## config.mk

```make
export PLATFORM = ihp-sg13g2
export DESIGN_NAME = cmp_stream_packer_flat
export DESIGN_NICKNAME = d
export VERILOG_FILES = /design/src/rtl/cmp_stream_packer_if.sv /design/src/rtl/cmp_stream_packer.sv /design/src/flat_wrapper.sv
export SDC_FILE = /design/constraint.sdc
export NUM_CORES = 1
export LEC_CHECK = 0
export ABC_AREA = 0
export BUFFER_PORTS_ARGS = -buffer_cell sg13g2_buf_4
export CORE_UTILIZATION = 50
export DETAILED_ROUTE_END_ITERATION = 8
export GPL_TIMING_DRIVEN = 0
export HOLD_SLACK_MARGIN = 0.08
export PLACE_DENSITY = 0.75
export SYNTH_ARGS = -nofsm -noshare
export SYNTH_HDL_FRONTEND = slang
export SYNTH_SLANG_ARGS = --single-unit
```

## constraint.sdc

```tcl
create_clock -name b -period 3.21 [get_ports b]
set_input_delay 0.321 -clock b [delete_from_list [all_inputs] [get_ports b]]
set_output_delay 0.321 -clock b [all_outputs]
set_load 0.005 [all_outputs]
```

## src/rtl/cmp_stream_packer_if.sv

```systemverilog
// Word output channel of the compare-stream packer.
// Word, popcount and parity travel together under one valid/ready pair.
interface cmp_stream_packer_if #(
    parameter int W  = 8,
    parameter int CW = $clog2(W + 1)
);
    logic [W-1:0]  word_q;
    logic          word_vld;
    logic          word_rdy;
    logic [CW-1:0] word_ones;
    logic          word_par;

    modport master (
        output word_q,
        output word_vld,
        output word_ones,
        output word_par,
        input  word_rdy
    );

    modport slave (
        input  word_q,
        input  word_vld,
        input  word_ones,
        input  word_par,
        output word_rdy
    );
endinterface

```

## src/rtl/cmp_stream_packer.sv

```systemverilog
// Packs strobed compare-result bits LSB-first into W-bit words.
// One collector word and one output word are buffered; overflow samples are counted.
module cmp_stream_packer #(
    parameter int  W  = 8,
    localparam int CW = $clog2(W + 1),
    localparam int IW = $clog2(W)
) (
    input  logic                b,
    input  logic                c,
    input  logic                sample_bit,
    input  logic                sample_stb,
    cmp_stream_packer_if.master wo,
    output logic [7:0]          drop_cnt
);
    typedef enum logic [1:0] {
        S_FILL,
        S_OUT,
        S_STALL
    } st_e;

    st_e           st_q, st_d;
    logic [W-1:0]  sh_q, sh_d;
    logic [IW-1:0] idx_q, idx_d;
    logic [W-1:0]  word_q, word_d;
    logic [CW-1:0] ones_q, ones_d;
    logic          par_q, par_d;
    logic          vld_q, vld_d;
    logic [7:0]    drop_q, drop_d;

    logic          accept, last, cmpl, pop;
    logic          load_new, load_sh, clr_vld, drop_inc;
    logic [W-1:0]  sh_nxt;

    function automatic logic [CW-1:0] popcnt(input logic [W-1:0] v);
        logic [CW-1:0] n;
        n = '0;
        for (int i = 0; i < W; i++) n = n + CW'(v[i]);
        return n;
    endfunction

    assign last = (idx_q == IW'(W - 1));
    assign pop  = vld_q && wo.word_rdy;

    // State register
    always_ff @(posedge b or negedge c) begin
        if (!c) st_q <= S_FILL;
        else    st_q <= st_d;
    end

    // Next-state logic
    always_comb begin
        st_d = st_q;
        unique case (st_q)
            S_FILL:  if (cmpl) st_d = S_OUT;
            S_OUT: begin
                if (cmpl && !pop)      st_d = S_STALL;
                else if (pop && !cmpl) st_d = S_FILL;
            end
            S_STALL: if (pop) st_d = S_OUT;
            default: st_d = S_FILL;
        endcase
    end

    // Control decode
    always_comb begin
        accept   = sample_stb && (st_q != S_STALL);
        cmpl     = accept && last;
        load_new = 1'b0;
        load_sh  = 1'b0;
        clr_vld  = 1'b0;
        drop_inc = 1'b0;
        unique case (st_q)
            S_FILL:  load_new = cmpl;
            S_OUT: begin
                load_new = cmpl && pop;
                clr_vld  = pop && !cmpl;
            end
            S_STALL: begin
                load_sh  = pop;
                drop_inc = sample_stb;
            end
            default: ;
        endcase
    end

    always_comb begin
        sh_nxt = sh_q;
        if (accept) sh_nxt[idx_q] = sample_bit;
        sh_d  = sh_nxt;
        idx_d = idx_q;
        if (accept) idx_d = last ? '0 : idx_q + IW'(1);
        if (load_sh) idx_d = '0;

        word_d = word_q;
        if (load_new)     word_d = sh_nxt;
        else if (load_sh) word_d = sh_q;
        // Derived from word_d so the stats never lag the word
        ones_d = popcnt(word_d);
        par_d  = ^word_d;

        vld_d = vld_q;
        if (load_new || load_sh) vld_d = 1'b1;
        else if (clr_vld)        vld_d = 1'b0;

        drop_d = drop_q;
        if (drop_inc && drop_q != 8'hFF) drop_d = drop_q + 8'd1;
    end

    always_ff @(posedge b or negedge c) begin
        if (!c) begin
            sh_q   <= '0;
            idx_q  <= '0;
            word_q <= '0;
            ones_q <= '0;
            par_q  <= 1'b0;
            vld_q  <= 1'b0;
            drop_q <= '0;
        end else begin
            sh_q   <= sh_d;
            idx_q  <= idx_d;
            word_q <= word_d;
            ones_q <= ones_d;
            par_q  <= par_d;
            vld_q  <= vld_d;
            drop_q <= drop_d;
        end
    end

    assign wo.word_q    = word_q;
    assign wo.word_vld  = vld_q;
    assign wo.word_ones = ones_q;
    assign wo.word_par  = par_q;
    assign drop_cnt     = drop_q;
endmodule

```

## src/flat_wrapper.sv

```systemverilog
// flat-port wrapper written by rule: the top's interface ports become plain ports
module cmp_stream_packer_flat 
#(
    parameter int  W  = 8,
    localparam int CW = $clog2(W + 1),
    localparam int IW = $clog2(W)
)
  (b, c, sample_bit, sample_stb, drop_cnt, wo_word_q, wo_word_vld, wo_word_ones, wo_word_par, wo_word_rdy);
  cmp_stream_packer_if #(.W(W)) wo_i ();
  input  logic b;
  input  logic c;
  input  logic sample_bit;
  input  logic sample_stb;
  output logic [7:0] drop_cnt;
  output wire logic [$bits(wo_i.word_q)-1:0] wo_word_q;
  output wire logic [$bits(wo_i.word_vld)-1:0] wo_word_vld;
  output wire logic [$bits(wo_i.word_ones)-1:0] wo_word_ones;
  output wire logic [$bits(wo_i.word_par)-1:0] wo_word_par;
  input wire logic [$bits(wo_i.word_rdy)-1:0] wo_word_rdy;
  assign wo_word_q = wo_i.word_q;
  assign wo_word_vld = wo_i.word_vld;
  assign wo_word_ones = wo_i.word_ones;
  assign wo_word_par = wo_i.word_par;
  assign wo_i.word_rdy = wo_word_rdy;
  cmp_stream_packer #(.W(W)) u_core (.b(b), .c(c), .sample_bit(sample_bit), .sample_stb(sample_stb), .wo(wo_i), .drop_cnt(drop_cnt));
endmodule
```

==> run metrics, run 1 <==
outcome=complete, no violations; post-synthesis cell area=3410 um^2; final WL=5.77 mm; highest routing layer actually used=Metal4; vias in the first global route=1559; number of endpoints failing setup at the final stage=0; Via Count=1448; cell family contributing the most delay on the critical path=simple AND/OR/NAND/NOR gates; remaining number of nets flagged by the antenna check after routing=0; number of maximum-capacitance violations=0; CP startpoint kind=flop; site row count=21; area growth from synthesis to layout=18.0%; total of buffers placed on input and output ports=25; proportion of layout cells with a drive suffix above 1=0.241; Core Box Area=6520 um^2; total count of max-transition violations in the final report=0; unique cell type count in the Yosys netlist=35; data arrival time at the worst-slack endpoint=2.52 ns; number of antenna violations at the first check in global routing=0; global-route wire length before repair=9.85 mm; number of tap instances=0; Overall Global Routing Usage=0.0626; critical-path cell with the highest stage delay=sg13g2_dfrbpq_1; number of DRC markers in iteration 0=96; portion of the post-synthesis area used by sequential elements=0.489; number of buffer and inverter instances along the worst setup path=2; clock-pin transition on the worst setup and hold timing paths=0.04 ns; largest net degree at the start of global routing=9; htree depth=3; drt first pass iters=4; hold wc startpoint=u_core.drop_cnt[2]$_DFFE_PN0P_; post-layout minimum cycle time=2.42 ns; clock sink count=34; post_cts resized=0; Register-to-Register Setup Slack=0.79 ns; clock buffers created by TritonCTS=9; path depth of the worst reg2reg path=12; wire length on Metal3=2.14 mm; diode count=0; Critical Path Sink Type=flop; launch point of the critical path=u_core.idx_q[0]$_DFFE_PN0P_; CTS tree=built; Post-Syn Area per Cell=19.4 um^2; total count of hold-check failures in the final report=0; cells traversed along the worst timing path=nand4_1 -> nor2_2 -> nand2_2 -> mux2_2 -> buf_4 -> buf_1 -> xnor2_1 -> a21oi_1 -> a221oi_1 -> a22oi_1 -> nor3_2 -> mux2_1; CTS max path bufs=2; achievable frequency=413 MHz; final net count=229; number of synthesized register bits=34; I/O pin count=27; post-synthesis cell count=176; final setup skew=0.00542 ns; Synth Net Count=181; pins over their fanout limit=0; Crit. path cell count=12; root cell of the clock tree=sg13g2_buf_4; RR Endpoint=u_core.wo.word_ones[2]$_DFF_PN0_; per-cell via count in the routed design=6.35; Routed Metal4 length=258 um; unrepaired setup endpoints after global routing=false; Hold Buf Count CTS=0; grt total ovfl=0; Setup TNS=0 ns; type of the setup path with the least slack=reg2reg; routed wirelength normalized by instance count=25.3 um; slowest stage delay, CP=0.27 ns; initial core utilization=0.523; clock latency on the worst-skew pair=0.22 ns; Die Ht=118 um; final std cell area, no fill=4020 um^2; ys flop type=sg13g2_dfrbpq_1; period utilisation layout=0.754; Worst Hold Class=reg2reg; highest ir drop seen on vdd=0.00387 V; die area=13800 um^2; required time at the worst-slack endpoint=3.31 ns; Routed Metal2 length=3.38 mm; endpoint of the most critical setup path=u_core.wo.word_ones[2]$_DFF_PN0_; measured slew at the worst slew-check pin=0.241 ns; post-detailed-route DRC marker count=0; post-CTS setup repair buffer count=0; PD cells=479 nW/um^2; largest fanout on the critical path=8; reported leakage power=184 nW; startpoint of the worst-slack reg-to-reg timing path=u_core.idx_q[0]$_DFFE_PN0P_; width of the die=118 um; placed cell areas=3860 um^2; half-perimeter wire length of the detailed placement result=4.41 mm; worst-case headroom to the max-slew limit=0.904; number of filler instances in the final layout=332; Ys Warns=1; weighted congestion at the end of routability-driven global placement=0.477
## power breakdown
| group | switching [W] | internal, W |
|---|---|---|
| logic | 0.000378 | 0.000451 |
| registers | 0.0000781 | 0.000812 |
| clock network | 0.000100 | 0.000108 |
## layout by cell type, fill, tap and decap left out, drive strengths merged, types with 4 or more instances in the layout
cell,Yosys,routed
buf,9,55
dfrbpq,34,34
mux2,26,26
nand2,13,13
nor2,13,13
xnor2,12,12
inv,4,10
a21oi,8,8
o21ai,6,6
and3,6,6
nand3,5,5
xor2,5,5
nor2b,5,5
nor4,4,4
## layer usage
layer | vias up | global-route usage
Metal1 | 745 | -
Metal2 | 652 | 0.172
Metal3 | 51 | 0.0844
Metal4 | 0 | 0.00689
Metal5 | - | 0
## how the worst min path moves through the flow
stage,cells after the start,slack (ns),to
final,1,0.30,u_core.drop_cnt[2]$_DFFE_PN0P_
after floorplan,1,0.28,u_core.drop_cnt[4]$_DFFE_PN0P_
after global placement,1,0.28,u_core.drop_cnt[4]$_DFFE_PN0P_
after detailed placement,1,0.30,u_core.drop_cnt[2]$_DFFE_PN0P_
after global routing,2,0.30,u_core.sh_q[7]$_DFF_PN0_
after CTS,2,0.30,u_core.sh_q[7]$_DFF_PN0_
## cell families (layout without fill, tap and decap cells)
kind of cell    count (synthesis)  after routing  synth area share
simple gates                   67             67             0.194
flops                          34             34             0.489
mux                            26             26             0.140
compound gates                 19             19            0.0607
xor+xnor                       17             17            0.0725
buf+inv                        13             65            0.0437
## worst reg2reg max path: stages, from the launching register on
cell and delay, ns:
sg13g2_dfrbpq_1 0.27, sg13g2_nand4_1 0.26, sg13g2_nor2_2 0.20, sg13g2_nand2_2 0.19
sg13g2_mux2_2 0.22, sg13g2_buf_4 0.11, sg13g2_buf_1 0.17, sg13g2_xnor2_1 0.14
sg13g2_a21oi_1 0.08, sg13g2_a221oi_1 0.16, sg13g2_a22oi_1 0.15, sg13g2_nor3_2 0.15
sg13g2_mux2_1 0.19
## synth_stat cells, types with 3 or more instances
| library cell | count | area (um^2) |
|---|---|---|
| sg13g2_nor2_1 | 10 | 72.6 |
| sg13g2_nand4_1 | 3 | 32.7 |
| sg13g2_nor2_2 | 3 | 32.7 |
| sg13g2_and2_1 | 3 | 27.2 |
| sg13g2_and3_1 | 3 | 38.1 |
| sg13g2_mux2_2 | 3 | 59.9 |
| sg13g2_a21oi_1 | 5 | 45.4 |
| sg13g2_a21o_1 | 3 | 38.1 |
| sg13g2_o21ai_1 | 6 | 54.4 |
| sg13g2_buf_1 | 3 | 21.8 |
| sg13g2_inv_1 | 4 | 21.8 |
| sg13g2_nor4_1 | 4 | 43.5 |
| sg13g2_nand3b_1 | 3 | 38.1 |
| sg13g2_xnor2_1 | 12 | 174 |
| sg13g2_nand2_1 | 12 | 87.1 |
| sg13g2_nor2b_1 | 4 | 36.3 |
| sg13g2_dfrbpq_1 | 34 | 1670 |
| sg13g2_xor2_1 | 5 | 72.6 |
| sg13g2_and3_2 | 3 | 38.1 |
| sg13g2_nand3_1 | 5 | 45.4 |
| sg13g2_a21oi_2 | 3 | 43.5 |
| sg13g2_buf_4 | 4 | 58.1 |
| sg13g2_mux2_1 | 23 | 417 |
## area by class of cell
cell class              count  area (um^2)  area share
repair buffers             37          450       0.112
multi-input cells         129         1590       0.396
clock buffers               9          131      0.0325
inverters                   4         21.8     0.00542
flip-flops and latches     34         1670       0.414
plain buffers               9          127      0.0316
clock inverters             6         32.7     0.00813
## state kept, by name, indices dropped and copies added, names as in the netlist
signal,flops
u_core.drop_cnt,8
u_core.wo.word_par,1
u_core.wo.word_ones,3
u_core.st_q,2
u_core.wo.word_q,8
u_core.wo.word_vld,1
u_core.idx_q,3
u_core.sh_q,8
## per-stage QoR
stage	setup WS (ns)	hold slack, ns	power, W	cells	utilization
global placement	0.968	0.284	0.00166	201	0.578
detailed placement	0.724	0.300	0.00172	213	0.592
floorplan	1.27	0.277	0.00147	176	-
CTS	0.841	0.300	0.00193	228	0.617
global route	0.634	0.301	0.00204	228	0.617
finish	0.791	0.304	0.00193	228	0.617
(Power assumes the default switching activity.)
==> run 2: changes to the inputs <==
--- a/config.mk
+++ b/config.mk
@@ -11,7 +11,7 @@
 export DETAILED_ROUTE_END_ITERATION = 8
 export GPL_TIMING_DRIVEN = 0
 export HOLD_SLACK_MARGIN = 0.08
-export PLACE_DENSITY = 0.75
+export PLACE_DENSITY = 0.78
 export SYNTH_ARGS = -nofsm -noshare
 export SYNTH_HDL_FRONTEND = slang
 export SYNTH_SLANG_ARGS = --single-unit
==> constraint.sdc (replaced) <==
create_clock -name b -period 2.2 [get_ports b]
set_input_delay 0.22 -clock b [delete_from_list [all_inputs] [get_ports b]]
set_output_delay 0.22 -clock b [all_outputs]
set_load 0.005 [all_outputs]
==> run 2 against run 1 <==
Against the previous run:
- worst setup slack lost 0.64 ns
- maximum frequency up 18%
- largest power group is now combinational cells
- power is 53% higher
- cell area up 3.7%
- sequential power grew 47%
- critical endpoint unchanged
- clock skew is 0.00066 ns lower
- combinational power increased by 60%
- first-iteration DRC count up 6.3%
==> run metrics, run 2 (synthesis results as in run 1) <==
CTS tree=built; Register-to-Register Setup Slack=0.15 ns; internal cell power=0.00208 W; die area=13800 um^2; outcome=complete, no violations; hold wc startpoint=sample_bit; largest net degree at the start of global routing=9; area growth from synthesis to layout=22.4%; most used cells in the layout excluding fill and tap cells=39 x sg13g2_buf_4, 29 x sg13g2_dfrbpq_1, 23 x sg13g2_mux2_1; drt first pass iters=4; RR Endpoint=u_core.wo.word_ones[2]$_DFF_PN0_; final setup skew=0.00476 ns; Core Box Area=6520 um^2; highest ir drop seen on vdd=0.00773 V; per-cell via count in the routed design=6.36; leading cell type in the layout, fill and taps excluded=sg13g2_buf_4; clock latency on the worst-skew pair=0.22 ns; cell family contributing the most delay on the critical path=multiplexers; root cell of the clock tree=sg13g2_buf_4; initial core utilization=0.523; number of endpoints failing setup at the final stage=0; diode count=0; cell count of the worst hold path=2; width of the die=118 um; required time at the worst-slack endpoint=2.30 ns; number of filler instances in the final layout=330; Die Ht=118 um; vias in the first global route=1479; total count of max-transition violations in the final report=0; Critical Path Sink Type=flop; global-route wire length before repair=9.68 mm; Worst Hold Class=in2reg; proportion of power drawn by the clock network=0.104; number of DRC markers in iteration 0=102; final WL=6.11 mm; number of maximum-capacitance violations=0; pins over their fanout limit=0; worst-case headroom to the max-slew limit=0.908; largest fanout on the critical path=8; Overall Global Routing Usage=0.0635; remaining number of nets flagged by the antenna check after routing=0; htree depth=3; critical-path cell with the highest stage delay=sg13g2_dfrbpq_2; achievable frequency=487 MHz; number of buffer and inverter instances along the worst setup path=3; half-perimeter wire length of the detailed placement result=4.48 mm; total of buffers placed on input and output ports=25; I/O pin count=27; reported leakage power=174 nW; period utilisation layout=0.932; site row count=21; PD cells=706 nW/um^2; clock buffers created by TritonCTS=9; Min-Delay Endpoint=u_core.sh_q[7]$_DFF_PN0_; most frequent CP cell=sg13g2_mux2_1; unrepaired setup endpoints after global routing=false; Setup TNS=0 ns; weighted congestion at the end of routability-driven global placement=0.490; type of the setup path with the least slack=reg2reg; post-layout minimum cycle time=2.05 ns; proportion of layout cells with a drive suffix above 1=0.288; number of tap instances=0; total count of hold-check failures in the final report=0; routed wirelength normalized by instance count=25.4 um; Comb power frac=0.453; data arrival time at the worst-slack endpoint=2.15 ns; number of antenna violations at the first check in global routing=0; Place WS=-0.207 ns; final net count=241; cells traversed along the worst timing path=nor2b_2 -> buf_4 -> or4_1 -> mux2_1 -> mux2_2 -> buf_8 -> buf_2 -> xor2_1 -> xnor2_1 -> a21oi_2 -> nor3_2 -> mux2_1; clock sink count=34; measured slew at the worst slew-check pin=0.230 ns; Reg power frac=0.444; switching portion of total power=0.293; Via Count=1526; path depth of the worst reg2reg path=12; clock-pin transition on the worst setup and hold timing paths=0.04 ns; CP startpoint kind=flop; setup slack of the critical path after layout=0.149 ns; grt total ovfl=0; post-detailed-route DRC marker count=0; startpoint of the worst-slack reg-to-reg timing path=u_core.st_q[1]$_DFFE_PN0P_; CTS max path bufs=2; slowest stage delay, CP=0.21 ns; power dissipated by switching net loads=0.000862 W
run 2: changes by cell type in the layout (fill, tap and decap cells not counted), sizes merged:
cell,previous run,this run
buf,55,67
run 2: power by group through the flow:
stage	combinational, W	clock [W]	sequential [W]
floorplan	0.000875	0	0.00128
global placement	0.00113	0	0.00129
detailed placement	0.00121	0	0.00130
CTS	0.00127	0.000314	0.00130
global route	0.00144	0.000340	0.00133
finish	0.00133	0.000305	0.00131
run 2: timing repair:
| item | 4_1_cts | 5_1_grt |
|---|---|---|
| pin swaps | 5 | 10 |
| setup endpoints to repair | 3 | 3 |
| hold buffers | 0 | 0 |
| gates resized for setup | 4 | 13 |
| setup buffers | 7 | 6 |
run 2: area by class of cell:
| class | instances | area (um^2) | area share |
|---|---|---|---|
| buffer | 9 | 127 | 0.0305 |
| clock buffer | 9 | 131 | 0.0313 |
| clock inverter | 6 | 32.7 | 0.00783 |
| inverter | 4 | 23.6 | 0.00566 |
| multi-input combinational | 129 | 1610 | 0.387 |
| sequential | 34 | 1670 | 0.402 |
| timing repair buffer | 49 | 568 | 0.136 |
run 2: layer usage:
layer | GRT usage | vias up | wire length, um | part of all wire
Metal2 | 0.186 | 690 | 3620 | 0.59
Metal5 | 0 | - | 2 | 0.00033
Metal4 | 0.00241 | 2 | 310 | 0.051
Metal1 | - | 766 | - | -
Metal3 | 0.0797 | 68 | 2180 | 0.36
run 2: metrics by stage:
| stage | instances | total power [W] | hold slack [ns] | area (um^2) | util |
|---|---|---|---|---|---|
| floorplan | 176 | 0.00215 | 0.277 | 3410 | - |
| global placement | 201 | 0.00243 | 0.284 | 3770 | 0.578 |
| detailed placement | 212 | 0.00251 | 0.285 | 3850 | 0.591 |
| CTS | 234 | 0.00288 | 0.196 | 4080 | 0.627 |
| global route | 240 | 0.00311 | 0.198 | 4170 | 0.640 |
| finish | 240 | 0.00294 | 0.204 | 4170 | 0.640 |
run 2: worst max-delay path by stage:
stage | start | end | slack, ns | cells after the start
6_report | u_core.st_q[1]$_DFFE_PN0P_ | u_core.wo.word_ones[2]$_DFF_PN0_ | 0.15 | 12
5_1_grt | u_core.idx_q[0]$_DFFE_PN0P_ | u_core.wo.word_ones[2]$_DFF_PN0_ | 0.01 | 12
4_1_cts | u_core.st_q[1]$_DFFE_PN0P_ | u_core.wo.word_ones[2]$_DFF_PN0_ | 0.009 | 13
3_5_place_dp | sample_stb | u_core.wo.word_ones[2]$_DFF_PN0_ | -0.21 | 13
3_3_place_gp | sample_stb | u_core.wo.word_ones[2]$_DFF_PN0_ | 0.06 | 12
2_1_floorplan | u_core.idx_q[0]$_DFFE_PN0P_ | u_core.wo.word_ones[2]$_DFF_PN0_ | 0.33 | 11
